### src/rtl/eth_pkg.sv
// rtl/eth_pkg.sv - shared Ethernet header constants and filter state type
package eth_pkg;

    localparam logic [47:0] ETH_BROADCAST_MAC = 48'hFFFF_FFFF_FFFF;
    localparam logic [15:0] ETHERTYPE_IPV4    = 16'h0800;
    localparam logic [15:0] ETHERTYPE_ARP     = 16'h0806;

    // Byte offsets within the frame; EtherType lives in word 1.
    localparam int DST_MAC_OFS   = 0;
    localparam int ETHERTYPE_OFS = 12;
    localparam int ETHERTYPE_LANE = ETHERTYPE_OFS - 8;
    localparam int RUNT_KEEP_BIT  = ETHERTYPE_LANE + 1;

    typedef enum logic [2:0] {
        HDR0,
        HDR1,
        PASS,
        FLUSH,
        DROP
    } filt_state_e;

endpackage

### src/rtl/sat_counter.sv
// rtl/sat_counter.sv - increment-only counter that holds at all-ones
module sat_counter #(
    parameter int WIDTH = 32
) (
    input  logic             clk,
    input  logic             rst,
    input  logic             inc_i,
    output logic [WIDTH-1:0] count_o
);

    logic [WIDTH-1:0] count_q;

    always_ff @(posedge clk or posedge rst) begin
        if (rst) begin
            count_q <= '0;
        end else if (inc_i && (count_q != '1)) begin
            count_q <= count_q + 1'b1;
        end
    end

    assign count_o = count_q;

endmodule

### src/rtl/eth_rx_frame_filter.sv
// rtl/eth_rx_frame_filter.sv - drops whole frames failing MAC/EtherType rules
module eth_rx_frame_filter
    import eth_pkg::*;
#(
    parameter int CNT_WIDTH = 32
) (
    input  logic                 clk,
    input  logic                 rst,
    input  logic                 s_axis_tvalid,
    output logic                 s_axis_tready,
    input  logic [63:0]          s_axis_tdata,
    input  logic                 s_axis_tlast,
    input  logic [7:0]           s_axis_tkeep,
    output logic                 m_axis_tvalid,
    input  logic                 m_axis_tready,
    output logic [63:0]          m_axis_tdata,
    output logic                 m_axis_tlast,
    output logic [7:0]           m_axis_tkeep,
    input  logic [47:0]          cfg_local_mac,
    input  logic                 cfg_accept_broadcast,
    input  logic                 cfg_promiscuous,
    input  logic                 cfg_ethertype_en,
    input  logic [15:0]          cfg_ethertype,
    output logic [CNT_WIDTH-1:0] cnt_accepted,
    output logic [CNT_WIDTH-1:0] cnt_dropped
);

    filt_state_e state_q, state_d;
    logic [63:0] h_data_q, h_data_d;
    logic [7:0]  h_keep_q, h_keep_d;
    logic        o_valid_q, o_valid_d;
    logic [63:0] o_data_q, o_data_d;
    logic [7:0]  o_keep_q, o_keep_d;
    logic        o_last_q, o_last_d;
    logic        inc_acc, inc_drop;
    logic        out_free, s_fire, runt1, match;
    logic [47:0] dst_mac;
    logic [15:0] ethertype;

    assign out_free = !o_valid_q || m_axis_tready;
    assign s_fire   = s_axis_tvalid && s_axis_tready;
    assign runt1    = s_axis_tlast && !s_axis_tkeep[RUNT_KEEP_BIT];
    assign ethertype = {s_axis_tdata[8*ETHERTYPE_LANE +: 8], s_axis_tdata[8*(ETHERTYPE_LANE+1) +: 8]};

    // Word 0 is parked in H while word 1 is on the input, so the MAC comes from H.
    always_comb begin
        dst_mac = '0;
        for (int i = 0; i < 6; i++) begin
            dst_mac[47-8*i -: 8] = h_data_q[8*(DST_MAC_OFS+i) +: 8];
        end
    end

    assign match = (cfg_promiscuous || (dst_mac == cfg_local_mac) ||
                    (cfg_accept_broadcast && (dst_mac == ETH_BROADCAST_MAC))) &&
                   (!cfg_ethertype_en || (ethertype == cfg_ethertype));

    always_comb begin
        state_d       = state_q;
        h_data_d      = h_data_q;
        h_keep_d      = h_keep_q;
        o_valid_d     = out_free ? 1'b0 : o_valid_q;
        o_data_d      = o_data_q;
        o_keep_d      = o_keep_q;
        o_last_d      = o_last_q;
        inc_acc       = 1'b0;
        inc_drop      = 1'b0;
        s_axis_tready = 1'b0;
        case (state_q)
            HDR0: begin
                s_axis_tready = 1'b1;
                if (s_fire) begin
                    h_data_d = s_axis_tdata;
                    h_keep_d = s_axis_tkeep;
                    if (s_axis_tlast) inc_drop = 1'b1;
                    else              state_d  = HDR1;
                end
            end
            HDR1: begin
                s_axis_tready = out_free;
                if (s_fire) begin
                    if (match && !runt1) begin
                        o_valid_d = 1'b1;
                        o_data_d  = h_data_q;
                        o_keep_d  = h_keep_q;
                        o_last_d  = 1'b0;
                        h_data_d  = s_axis_tdata;
                        h_keep_d  = s_axis_tkeep;
                        inc_acc   = 1'b1;
                        state_d   = s_axis_tlast ? FLUSH : PASS;
                    end else begin
                        inc_drop = 1'b1;
                        state_d  = s_axis_tlast ? HDR0 : DROP;
                    end
                end
            end
            PASS: begin
                s_axis_tready = out_free;
                if (s_fire) begin
                    o_valid_d = 1'b1;
                    o_data_d  = h_data_q;
                    o_keep_d  = h_keep_q;
                    o_last_d  = 1'b0;
                    h_data_d  = s_axis_tdata;
                    h_keep_d  = s_axis_tkeep;
                    if (s_axis_tlast) state_d = FLUSH;
                end
            end
            FLUSH: begin
                if (out_free) begin
                    o_valid_d = 1'b1;
                    o_data_d  = h_data_q;
                    o_keep_d  = h_keep_q;
                    o_last_d  = 1'b1;
                    state_d   = HDR0;
                end
            end
            DROP: begin
                s_axis_tready = 1'b1;
                if (s_fire && s_axis_tlast) state_d = HDR0;
            end
            default: state_d = HDR0;
        endcase
    end

    always_ff @(posedge clk or posedge rst) begin
        if (rst) begin
            state_q   <= HDR0;
            h_data_q  <= '0;
            h_keep_q  <= '0;
            o_valid_q <= 1'b0;
            o_data_q  <= '0;
            o_keep_q  <= '0;
            o_last_q  <= 1'b0;
        end else begin
            state_q   <= state_d;
            h_data_q  <= h_data_d;
            h_keep_q  <= h_keep_d;
            o_valid_q <= o_valid_d;
            o_data_q  <= o_data_d;
            o_keep_q  <= o_keep_d;
            o_last_q  <= o_last_d;
        end
    end

    assign m_axis_tvalid = o_valid_q;
    assign m_axis_tdata  = o_data_q;
    assign m_axis_tkeep  = o_keep_q;
    assign m_axis_tlast  = o_last_q;

    sat_counter #(.WIDTH(CNT_WIDTH)) u_cnt_acc (
        .clk     (clk),
        .rst     (rst),
        .inc_i   (inc_acc),
        .count_o (cnt_accepted)
    );

    sat_counter #(.WIDTH(CNT_WIDTH)) u_cnt_drop (
        .clk     (clk),
        .rst     (rst),
        .inc_i   (inc_drop),
        .count_o (cnt_dropped)
    );

endmodule
### config.mk
export PLATFORM = asap7
export DESIGN_NAME = eth_rx_frame_filter
export DESIGN_NICKNAME = d
export VERILOG_FILES = /design/src/rtl/eth_pkg.sv /design/src/rtl/sat_counter.sv /design/src/rtl/eth_rx_frame_filter.sv
export SDC_FILE = /design/constraint.sdc
export NUM_CORES = 1
export LEC_CHECK = 0
export BUFFER_PORTS_ARGS = -buffer_cell BUFx2_ASAP7_75t_R
export CAP_MARGIN = 15
export CORE_MARGIN = 2
export CORE_UTILIZATION = 50
export CORNER = TC
export DETAILED_ROUTE_END_ITERATION = 8
export HOLD_SLACK_MARGIN = 15.0
export PLACE_DENSITY = 0.79
export SLEW_MARGIN = 20
export SYNTH_ARGS = -nofsm -noshare
export SYNTH_HDL_FRONTEND = slang
export SYNTH_SLANG_ARGS = --single-unit
### constraint.sdc
# times in ps, capacitances in fF
create_clock -name clk -period 790 [get_ports clk]
set_input_delay 197.5 -clock clk [delete_from_list [all_inputs] [get_ports clk]]
set_output_delay 197.5 -clock clk [all_outputs]
set_load 5 [all_outputs]
After elaboration in Yosys (flattened, before gate mapping). Cells that the tools add are included.

Add/sub/neg operators: 2. Equal/unequal tests: 18. Muxes and demuxes: 49. Reductions and logical operators: 25.

Operators by type and width (count): 2-to-1 mux 64 bit (7); one-hot mux 64 bit (3 select lines) (1); one-hot mux 64 bit (2 select lines) (1); adder 32 x 1 -> 32 bit (second input constant) (2); != test 32 bit (second input constant) (2); 2-to-1 mux 8 bit (7); == test 48 bit (1); == test 48 bit (second input constant) (1); 2-to-1 mux 3 bit (9); one-hot mux 8 bit (3 select lines) (1); 2-to-1 mux 1 bit (17); == test 16 bit (1); != test 2 bit (second input constant) (8); one-hot mux 8 bit (2 select lines) (1); one-hot mux 3 bit (5 select lines) (1); logical AND 1 bit (8); AND reduction 7 bit (1); == test 3 x 2 -> 1 bit (second input constant) (2); one-hot mux 1 bit (3 select lines) (2); OR reduction 2 bit (3); AND reduction 5 bit (1); logical NOT 1 bit (4); logical OR 1 bit (4); one-hot mux 1 bit (2 select lines) (2); other kinds (7) (7).

Register bits: 213. Bits of input ports: 144. Output and inout bits: 139. Logic and storage cells: 103.

Longest topological paths before layout. Gate-level depths: netlist of run 1.

Depth in word-level cells: 9. Gate-level depth with buffers: 11.

Modules after synthesis. From an unflattened synthesis of run 1, not the netlist that was laid out.

Cell total of the unflattened synthesis: 1122. Area, all modules: 173.312 um^2.

By module, submodules not included: eth_rx_frame_filter (times used 1, cells an instance 787, area an instance 122.997 um^2, sequential area each 56.483 um^2); sat_counter at u_cnt_drop (times used 1, cells an instance 170, area an instance 25.267 um^2, sequential area each 12.131 um^2); sat_counter at u_cnt_acc (times used 1, cells an instance 165, area an instance 25.048 um^2, sequential area each 12.131 um^2).

Worst setup path before layout of run 1. Ideal clock, no wire load.

Path type: input to register. From: in cfg_local_mac[17]. To: reg u_cnt_acc.count_q[25] (netlist: u_cnt_acc.count_o[25]). Setup time: 28.0 ps. Arrival: 534.3 ps. Required time: 762.0 ps. Setup slack: 227.7 ps. Cell stages on the path: 11. Buffers on the path: 2. Path through: XNOR2x1 OR4x1 OR5x1 OR4x1 OA21x2 OR4x1 BUFx6f OR3x1 BUFx6f OR4x1 XNOR2x1.

Cells in the longest elaborated chain, start to end: 9.

RTL lines: start: declaration (line eth_rx_frame_filter.sv:19) `input logic [47:0] cfg_local_mac,`; == test 48 bit (line eth_rx_frame_filter.sv:53) `assign match = (cfg_promiscuous || (dst_mac == cfg_local_mac) ||`; logical OR 1 bit (2 in series) (line eth_rx_frame_filter.sv:53); logical AND 1 bit (line eth_rx_frame_filter.sv:54) `(cfg_accept_broadcast && (dst_mac == ETH_BROADCAST_MAC))) &&`; logical AND 1 bit (line eth_rx_frame_filter.sv:81) `if (match && !runt1) begin`; 2-to-1 mux 1 bit (line eth_rx_frame_filter.sv:81); 2-to-1 mux 1 bit (line eth_rx_frame_filter.sv:80) `if (s_fire) begin`; 2-to-1 mux 1 bit (line eth_rx_frame_filter.sv:68) `case (state_q)`; logical AND 1 bit (line sat_counter.sv:16) `end else if (inc_i && (count_q != '1)) begin`; end signal: assignment (line sat_counter.sv:17) `count_q <= count_q + 1'b1;`; end: declaration (line sat_counter.sv:11) `logic [WIDTH-1:0] count_q;`.

Every way passes these cells. A chain may end at the register's enable or synchronous reset.

Worst setup path after layout of run 1.
From: in s_axis_tdata[34]. To: reg h_keep_q[4].

Cells in the longest elaborated chain, start to end: 6.

RTL lines: start: declaration (line eth_rx_frame_filter.sv:11) `input logic [63:0] s_axis_tdata,`; == test 16 bit (line eth_rx_frame_filter.sv:55) `(!cfg_ethertype_en || (ethertype == cfg_ethertype));`; logical OR 1 bit (line eth_rx_frame_filter.sv:55); logical AND 1 bit (line eth_rx_frame_filter.sv:54); logical AND 1 bit (line eth_rx_frame_filter.sv:81); != test 2 bit (no source line); AND reduction 4 bit (no source line); end signal: assignment (line eth_rx_frame_filter.sv:137) `h_keep_q <= h_keep_d;`; end: declaration (line eth_rx_frame_filter.sv:30) `logic [7:0] h_keep_q, h_keep_d;`.

Every way passes these cells.

==> results of run 1 <==
synth_stat cells (all sizes together):
cell type / instances / area share
AO32: 2 / 0.0015
XNOR2: 95 / 0.10
INV: 153 / 0.043
TIEHI: 1 / 0.00028
OR3: 31 / 0.017
OR5: 16 / 0.012
AND5: 2 / 0.0015
NOR3: 3 / 0.0031
AND4: 2 / 0.0013
OR2: 4 / 0.0023
OA21: 152 / 0.10
NAND3: 1 / 0.0019
BUF: 41 / 0.021
AND2: 19 / 0.011
AND3: 5 / 0.0028
AOI22: 1 / 0.00094
AOI21: 2 / 0.0015
NOR2: 12 / 0.0068
AO221: 1 / 0.00094
XOR2: 16 / 0.017
OR4: 38 / 0.025
AO22: 2 / 0.0017
DFFASRHQN: 213 / 0.52
OA211: 3 / 0.0023
OA31: 1 / 0.0014
OA22: 2 / 0.0019
AO21: 6 / 0.0034
NAND2: 151 / 0.085
OAI21: 14 / 0.011
per-stage QoR:
step / worst slack [ps] / cells / power, uW / instance area (sq um) / hold WS [ps]
finish: 233 / 1622 / 1570 / 194 / 56.8
global route: 230 / 1622 / 1620 / 194 / 59.6
global placement: 148 / 1578 / 1300 / 186 / 57.0
floorplan: 7.66 / 1201 / 1170 / 164 / 54.8
detailed placement: 144 / 1578 / 1310 / 186 / 57.5
CTS: 242 / 1620 / 1570 / 193 / 57.2
worst max path at each step:
stage / endpoint / slack (ps) / depth (start not counted) / startpoint
after CTS: h_data_q[3]$_DFFE_PP0P_ / 242 / 11 / s_axis_tdata[34]
final: h_keep_q[4]$_DFFE_PP0P_ / 233 / 11 / s_axis_tdata[34]
after detailed placement: h_data_q[3]$_DFFE_PP0P_ / 144 / 11 / s_axis_tdata[34]
after global routing: h_data_q[3]$_DFFE_PP0P_ / 230 / 11 / s_axis_tdata[34]
after floorplan: h_data_q[0]$_DFFE_PP0P_ / 8 / 1 / rst
after global placement: h_data_q[5]$_DFFE_PP0P_ / 148 / 11 / s_axis_tdata[34]
cells by family (layout without fill, tap and decap cells):
kind of cell | after synthesis | after routing
buf+inv | 194 | 487
xor+xnor | 111 | 111
flops | 213 | 213
compound gates | 186 | 186
other cells | 1 | 213
simple gates | 284 | 284
layout make-up:
cell class,instances,share of cell area
clock buffers,41,0.0325
repair buffers,292,0.116
well taps,128,0.0193
flip-flops and latches,213,0.417
tie cells,213,0.0481
inverters,153,0.0348
clock inverters,1,0.000527
multi-input cells,581,0.332
cell usage in the layout, fill, tap and decap left out, types with 2 or more instances in the layout:
cell | Yosys | final
OR5x1 | 16 | 16
BUFx4 | 0 | 3
BUFx8 | 0 | 29
AO22x1 | 2 | 2
DFFASRHQNx1 | 213 | 213
NOR2x1 | 12 | 12
OA21x2 | 152 | 152
BUFx2 | 31 | 289
OA22x2 | 2 | 2
BUFx6f | 3 | 5
NAND2x1 | 151 | 151
OR4x1 | 37 | 37
BUFx10 | 0 | 2
AOI21x1 | 2 | 2
NOR3x1 | 3 | 3
AND4x1 | 2 | 2
OR2x2 | 4 | 4
AO21x1 | 6 | 5
OAI21x1 | 14 | 14
AO32x1 | 2 | 2
XOR2x2 | 16 | 16
AND5x1 | 2 | 2
TIEHIx1 | 1 | 213
XNOR2x1 | 30 | 30
AND3x1 | 5 | 5
BUFx3 | 7 | 3
OR3x1 | 31 | 31
INVx1 | 153 | 152
XNOR2x2 | 65 | 65
BUFx24 | 0 | 2
AND2x2 | 19 | 19
OA211x2 | 3 | 3
per-layer routing:
layer	global-route usage	routed length, um	vias to the layer above
M7	0	0	-
M6	0	0	0
M5	0.0529	358	0
M4	0.0445	534	201
M3	0.174	1640	824
M2	0.202	1220	5898
M1	-	-	3879
worst max-delay path, stage by stage:
cell and delay, ps:
BUFx2 18, XOR2x2 28, OR4x1 39, OR5x1 51, OA21x2 26, AO21x1 34, OR2x2 38, AO21x2 75
BUFx6f 58, NAND2x1 20, OA21x2 24
registers in the layout (all words and copies together) (netlist names):
register / cells
h_data_q: 64
h_keep_q: 8
m_axis_tdata: 64
m_axis_tkeep: 8
m_axis_tlast: 1
m_axis_tvalid: 1
state_q: 3
u_cnt_acc.count_o: 32
u_cnt_drop.count_o: 32
power by group through the flow:
| stage | registers (uW) | clock network [uW] | logic [uW] |
|---|---|---|---|
| final | 606 | 262 | 703 |
| after global routing | 613 | 275 | 735 |
| after CTS | 606 | 263 | 704 |
| after detailed placement | 612 | 0 | 702 |
| after global placement | 611 | 0 | 694 |
| after floorplan | 588 | 0 | 587 |
==> flow_metrics.tcl, run 1 <==
set metrics [dict create \
    status "finished, final reports clean" \
    first_pass_iters 4 \
    worstPathRequired_ps 867 \
    dieArea_sq_um 467 \
    vias 10802 \
    drt-initial-drc-count 336 \
    post_cts_resize_count 0 \
    reg2reg_from "h_data_q[39]$_DFFE_PP0P_" \
    drc 0 \
    arrival_ps 634 \
    r2r_cells 10 \
    relSlewSlack 0.151 \
    yosys.area_share.simple 0.170 \
    gp_congestion 0.593 \
    max_freq_ghz 1.79 \
    drive_gt1_frac 0.402 \
    path_clk_slew_ps 15 \
    yosys.cell_types.count 33 \
    vdd_drop_max_v 0.00224 \
    synth_seq_cells 213 \
    overflow 0 \
    clock-sinks 213 \
    worst-r2r-setup-slack_ps 259 \
    worst_pin_slew_ps 272 \
    maxCapViolations 0 \
    grt_pass1_wl_mm 5.63 \
    synth_comb_area_leader "simple AND/OR/NAND/NOR gates" \
    ios 283 \
    synth_xor_area_frac 0.118 \
    synth_warnings 1 \
    cp_max_fo 33 \
    pwr-share-seq 0.386 \
    die_y_um 21.6 \
    p_comb_frac 0.447 \
    multi_input_area_sq_um 64.2 \
    grt_usage 0.0953 \
    power_density_nw_per_um2 8110 \
    fillCellCount 1584 \
    fin_skew_ps 7.35 \
    p_leak_uw 0.138 \
    whs_endpoint "m_axis_tlast$_DFFE_PP0P_" \
    endpoint_kind "register" \
    grt_setup_unrepaired "no" \
    die_w_um 21.6 \
    ant_nets 0 \
    switching_share 0.385 \
    synthAdderAreaFrac 0 \
    start_util 0.511 \
    synthesis.instances 989 \
    p_sw_uw 605 \
    clk_latency_ps 98 \
    floorplan.rows 64 \
    nets 1624 \
    tns_ps 0 \
    slew_violations 0 \
    synthToLayoutAreaGrowth_pct 24.9 \
    fin_util 0.638 \
    grt_start_max_net_pins 86 \
    internal-power_uw 965 \
    ff_latch_area_sq_um 80.7 \
    period_needed_ps 557 \
    cts.path.max_buffers 3 \
    cts_root_buf "BUFx4" \
    critPathKind "input port to register" \
    synth_area_sq_um 155 \
    postCtsSetupBuffers 0 \
    vias_per_cell 6.66 \
    holdBufCountCts 0 \
    core_area_sq_um 303 \
    syn_area_per_cell_sq_um 0.157 \
    cts_buffers 26 \
    htreeDepth 1 \
    wl_per_cell_um 2.31 \
    setup_violations 0 \
    clock_power_share 0.167 \
    min_from "m_axis_tlast$_DFFE_PP0P_" \
    first_global_vias 9869 \
    critPathLaunchType "input port" \
    synth_compound_area_frac 0.126 \
    hold_viol_final 0 \
    min_path_type "register to register" \
    io_buffers 282 \
    place_hpwl_mm 2.95 \
    whs_path_depth 1 \
    num_antenna_cells 0 \
    cts_tree "built" \
    min_period_over_period 0.705 \
    routed_wl_mm 3.75 \
    worstReg2RegEnd "h_keep_q[4]$_DFFE_PP0P_" \
    ys_seq_area_frac 0.521 \
]
No activity file was read; power rests on OpenSTA's default activity.
==> inputs of run 2 (changes only) <==
--- a/config.mk
+++ b/config.mk
@@ -8,11 +8,11 @@
 export BUFFER_PORTS_ARGS = -buffer_cell BUFx2_ASAP7_75t_R
 export CAP_MARGIN = 15
 export CORE_MARGIN = 2
-export CORE_UTILIZATION = 50
+export CORE_UTILIZATION = 55
 export CORNER = TC
 export DETAILED_ROUTE_END_ITERATION = 8
 export HOLD_SLACK_MARGIN = 15.0
-export PLACE_DENSITY = 0.79
+export PLACE_DENSITY = 0.82
 export SLEW_MARGIN = 20
 export SYNTH_ARGS = -nofsm -noshare
 export SYNTH_HDL_FRONTEND = slang
==> constraint.sdc (replaced) <==
# times in ps, capacitances in fF
create_clock -name clk -period 540 [get_ports clk]
set_input_delay 135 -clock clk [delete_from_list [all_inputs] [get_ports clk]]
set_output_delay 135 -clock clk [all_outputs]
set_load 5 [all_outputs]
==> run 2 against run 1 <==
- largest cell class unchanged
- non-clock buffer count up 6
- worst hold slack got worse by 4.8 ps
- first-iteration DRC count down 24%
- setup slack got worse by 180 ps
- via count up 0.10%
- global-route usage up 0.68 points
- clock skew is 2.0 ps higher
==> flow_metrics.tcl, run 2 (synthesized netlist as in run 1, its figures left out) <==
set metrics [dict create \
    vdd_drop_max_v 0.00689 \
    postCtsSetupBuffers 0 \
    slew_violations 0 \
    floorplan.rows 61 \
    place_hpwl_mm 2.96 \
    first_global_vias 9968 \
    io_buffers 282 \
    num_antenna_cells 0 \
    critPathLaunchType "register" \
    clock-sinks 213 \
    cts_buffers 26 \
    relSlewSlack 0.621 \
    worst-r2r-setup-slack_ps 50 \
    core_area_sq_um 275 \
    tns_ps 0 \
    critPathKind "register to register" \
    die_w_um 20.8 \
    max_freq_ghz 2.04 \
    top_layer "M5" \
    holdWs_ps 52.0 \
    die_y_um 20.8 \
    routed_wl_mm 3.76 \
    status "finished, final reports clean" \
    m4_length_um 519 \
    endpoint_kind "register" \
    period_needed_ps 490 \
    p_leak_uw 0.141 \
    start_util 0.564 \
    drc 0 \
    cp_max_fo 11 \
    cts_root_buf "BUFx4" \
    hold_viol_final 0 \
    worstReg2RegEnd "u_cnt_drop.count_o[17]$_DFFE_PP0P_" \
    vias 10813 \
    ios 283 \
    wl_m2_mm 1.21 \
    nets 1630 \
    wl_m3_mm 1.68 \
    vias_per_cell 6.66 \
    grt_setup_unrepaired "no" \
    min_path_type "input port to async pin" \
    grt_pass1_wl_mm 5.64 \
    dieArea_sq_um 432 \
    ant_nets 0 \
    clk_latency_ps 100 \
    synthToLayoutAreaGrowth_pct 25.5 \
    final_cell_mix "BUFx2 (289), DFFASRHQNx1 (213), TIEHIx1 (213)" \
    first_pass_iters 4 \
    reg2reg_from "u_cnt_drop.count_o[10]$_DFFE_PP0P_" \
    htreeDepth 1 \
    wl_per_cell_um 2.32 \
    cts.path.max_buffers 3 \
    grt_usage 0.102 \
    overflow 0 \
    worst_pin_slew_ps 121 \
    final_common_cell "BUFx2" \
    arrival_ps 570 \
    setup_violations 0 \
    gp_congestion 0.595 \
    drt-initial-drc-count 257 \
    post_cts_resize_count 0 \
    drive_gt1_frac 0.404 \
    fin_skew_ps 9.40 \
    min_period_over_period 0.908 \
    grt_start_max_net_pins 93 \
    holdBufCountCts 0 \
    r2r_cells 9 \
    worstPathRequired_ps 620 \
    maxCapViolations 0 \
    path_clk_slew_ps 15 \
    power_density_nw_per_um2 11900 \
    cts_tree "built" \
]
-- run 2: cell types whose count changed in the layout (fill, tap and decap cells not counted) --
cell    change
BUFx10      +1
BUFx24      +1
BUFx3       +5
BUFx6f      -1
BUFx8       +1
INVx3       +1
INVx4       -1
-- run 2: layer usage --
metal	GRT usage	vias to the layer above
M1	-	3885
M2	0.218	5895
M3	0.189	821
M4	0.0461	212
M5	0.0559	0
M6	0	0
M7	0	-
-- run 2: worst max-delay path by stage --
stage	startpoint	endpoint	slack (ps)	cells past startpoint
2_1_floorplan	cfg_local_mac[17]	u_cnt_acc.count_o[25]$_DFFE_PP0P_	40	11
3_3_place_gp	cfg_local_mac[17]	u_cnt_acc.count_o[25]$_DFFE_PP0P_	12	10
3_5_place_dp	cfg_local_mac[17]	u_cnt_acc.count_o[25]$_DFFE_PP0P_	10	10
4_1_cts	u_cnt_drop.count_o[10]$_DFFE_PP0P_	u_cnt_drop.count_o[17]$_DFFE_PP0P_	53	9
5_1_grt	u_cnt_drop.count_o[9]$_DFFE_PP0P_	u_cnt_drop.count_o[17]$_DFFE_PP0P_	36	9
6_report	u_cnt_drop.count_o[10]$_DFFE_PP0P_	u_cnt_drop.count_o[17]$_DFFE_PP0P_	50	9
-- run 2: power by group --
group | leakage (uW) | switching [uW] | total (uW) | internal (uW)
Clock | 0.00869 | 162 | 386 | 225
Combinational | 0.0929 | 550 | 1040 | 490
Sequential | 0.0393 | 173 | 885 | 712
Total | 0.141 | 885 | 2310 | 1430
-- run 2: area by class of cell --
cell class                      instances  area (sq um)
Timing Repair Buffer                  298          23.4
Clock buffer                           42          6.47
Fill cell                            1451          80.4
Tie cell                              213          9.32
Inverter                              153          6.75
Clock inverter                          1        0.0729
Sequential cell                       213          80.7
Tap cell                              122          3.56
Multi-Input combinational cell        581          64.2
-- run 2: metrics by stage --
step,area [sq um],power [uW],util,cells,setup slack (ps)
5_1_grt,194,2390,0.708,1623,35.6
2_1_floorplan,164,1710,-,1201,40.2
3_5_place_dp,187,1930,0.682,1579,10.2
3_3_place_gp,187,1920,0.682,1579,11.8
4_1_cts,194,2320,0.706,1622,53.4
6_report,194,2310,0.708,1623,49.7
-- run 2: critical path: stages (launching register included) --
cell and delay [ps]:
DFFASRHQNx1 72, OR4x1 48, OR4x1 59, OR3x1 44
OR4x1 50, OA21x2 30, OA31x2 48, NAND2x1 52
NOR3x1 31, XNOR2x2 33
==> inputs of run 3 (changes only) <==
--- a/config.mk
+++ b/config.mk
@@ -7,12 +7,14 @@
 export LEC_CHECK = 0
 export BUFFER_PORTS_ARGS = -buffer_cell BUFx2_ASAP7_75t_R
 export CAP_MARGIN = 15
+export CELL_PAD_IN_SITES_DETAIL_PLACEMENT = 0
+export CELL_PAD_IN_SITES_GLOBAL_PLACEMENT = 1
 export CORE_MARGIN = 2
-export CORE_UTILIZATION = 55
+export CORE_UTILIZATION = 44
 export CORNER = TC
 export DETAILED_ROUTE_END_ITERATION = 8
 export HOLD_SLACK_MARGIN = 15.0
-export PLACE_DENSITY = 0.82
+export PLACE_DENSITY_LB_ADDON = 0.1
 export SLEW_MARGIN = 20
 export SYNTH_ARGS = -nofsm -noshare
 export SYNTH_HDL_FRONTEND = slang
==> run 3 against run 2 <==
- global-route usage shrank 1.3 points
- critical path type unchanged
- combinational power is essentially flat
- die area grew 20%
==> flow_metrics.tcl, run 3 (synthesized netlist as in run 1, its figures left out) <==
set metrics [dict create \
    cts_buffers 27 \
    use_m4 0.0498 \
    vias 10795 \
    first_pass_iters 4 \
    grt_pass1_wl_mm 5.77 \
    place_hpwl_mm 3.08 \
    pre_cts_ws_ps 5.31 \
    worst-r2r-setup-slack_ps 61 \
    timing.critical_path.buf_inv 1 \
    critPathKind "register to register" \
    first_global_vias 9815 \
    htreeDepth 1 \
    relSlewSlack 0.690 \
    m4_length_um 557 \
    die_y_um 22.8 \
    grt_start_max_net_pins 105 \
    min_path_type "input port to async pin" \
    postCtsSetupBuffers 0 \
    p_leak_uw 0.142 \
    cts_root_buf "BUFx4" \
    wl_m2_mm 1.39 \
    max_freq_ghz 2.09 \
    endpoint_kind "register" \
    tns_ps 0 \
    cp_cell_sequence "XNOR2x1 > OR4x1 > OR5x1 > OR4x1 > OA21x2 > OR2x2 > AO21x2 > BUFx6f > NAND2x1 > OA21x2" \
    drive_gt1_frac 0.408 \
    multi_input_area_sq_um 64.2 \
    vias_per_cell 6.55 \
    ff_latch_area_sq_um 80.7 \
    period_needed_ps 479 \
    clk_latency_ps 99 \
    routed_wl_mm 3.93 \
    max_stage_delay_ps 86 \
    setup_violations 0 \
    arrival_ps 557 \
    cts_tree "built" \
    hold_viol_final 0 \
    dieArea_sq_um 518 \
    start_util 0.452 \
    m3_usage 0.163 \
    drc 0 \
    cts.path.max_buffers 3 \
    drt-initial-drc-count 284 \
    synthToLayoutAreaGrowth_pct 26.3 \
    wl_per_cell_um 2.39 \
    r2r_cells 10 \
    nets 1637 \
    final_cell_mix "BUFx2 (295), DFFASRHQNx1 (213), TIEHIx1 (213)" \
    vdd_drop_max_v 0.00263 \
    slew_violations 0 \
    power_density_nw_per_um2 11900 \
    grt_use_m2 0.193 \
    cpMaxStageDelayCell "DFFASRHQNx1" \
    io_buffers 282 \
    num_antenna_cells 0 \
    gp_congestion 0.590 \
    fillCellCount 1910 \
    wl_m3_mm 1.72 \
    worst_pin_slew_ps 99.2 \
    holdBufCountCts 0 \
    reg2reg_from "h_data_q[29]$_DFFE_PP0P_" \
    final_common_cell "BUFx2" \
    critPathTopFamily "simple AND/OR/NAND/NOR gates" \
    placed_area_sq_um 188 \
    worstReg2RegEnd "h_data_q[58]$_DFFE_PP0P_" \
    ios 283 \
    post_cts_resize_count 0 \
    design_area_sq_um 196 \
    core_area_sq_um 343 \
    fin_skew_ps 8.55 \
    grt_usage 0.0890 \
    critPathLaunchType "register" \
    status "finished, final reports clean" \
    overflow 0 \
    die_w_um 22.8 \
    global_route.peak_usage_layer "M2" \
    clock-sinks 213 \
    cp_max_fo 26 \
    worstPathRequired_ps 618 \
    path_clk_slew_ps 15 \
    grt_setup_unrepaired "no" \
    min_period_over_period 0.887 \
    worst_slack_ps 60.8 \
    floorplan.rows 68 \
    ant_nets 0 \
    maxCapViolations 0 \
]
[run 3: cell types whose count changed in the layout (fill, tap and decap cells not counted)]
cell | before | now
BUFx10 | 3 | 2
BUFx2 | 289 | 295
BUFx3 | 8 | 11
BUFx6f | 4 | 6
BUFx8 | 30 | 31
INVx3 | 1 | 0
[run 3: metrics by stage]
step	instances	utilization	total power, uW	hold slack, ps
4_1_cts	1645	0.568	2330	53.2
6_report	1647	0.571	2320	45.9
5_1_grt	1647	0.571	2400	38.9
3_3_place_gp	1598	0.549	1940	56.9
3_5_place_dp	1598	0.549	1940	57.5
2_1_floorplan	1201	-	1710	54.8
[run 3: how the worst max path moves through the flow]
stage	startpoint	end	slack, ps	cells past startpoint
after floorplan	cfg_local_mac[17]	u_cnt_acc.count_o[25]$_DFFE_PP0P_	40	11
after global placement	s_axis_tdata[34]	u_cnt_acc.count_o[13]$_DFFE_PP0P_	9	10
after detailed placement	s_axis_tdata[34]	u_cnt_acc.count_o[11]$_DFFE_PP0P_	5	10
after CTS	u_cnt_drop.count_o[9]$_DFFE_PP0P_	u_cnt_drop.count_o[21]$_DFFE_PP0P_	63	10
after global routing	h_data_q[29]$_DFFE_PP0P_	h_data_q[58]$_DFFE_PP0P_	51	10
final	h_data_q[29]$_DFFE_PP0P_	h_data_q[58]$_DFFE_PP0P_	61	10
[run 3: power by group]
group	switching (uW)	internal [uW]	total [uW]
Clock	165	225	390
Combinational	554	497	1050
Sequential	169	712	881
[run 3: per-layer routing]
| metal | share of wire | vias to the layer above |
|---|---|---|
| M7 | 0 | - |
| M6 | 0 | 0 |
| M5 | 0.067 | 0 |
| M4 | 0.14 | 188 |
| M3 | 0.44 | 696 |
| M2 | 0.35 | 6000 |
| M1 | - | 3911 |
[run 3: final cells by class]
type	count	share of cell area
Tap cell	136	0.0203
Inverter	153	0.0345
Sequential cell	213	0.412
Tie cell	213	0.0476
Timing Repair Buffer	304	0.123
Clock buffer	47	0.0341
Multi-Input combinational cell	581	0.328
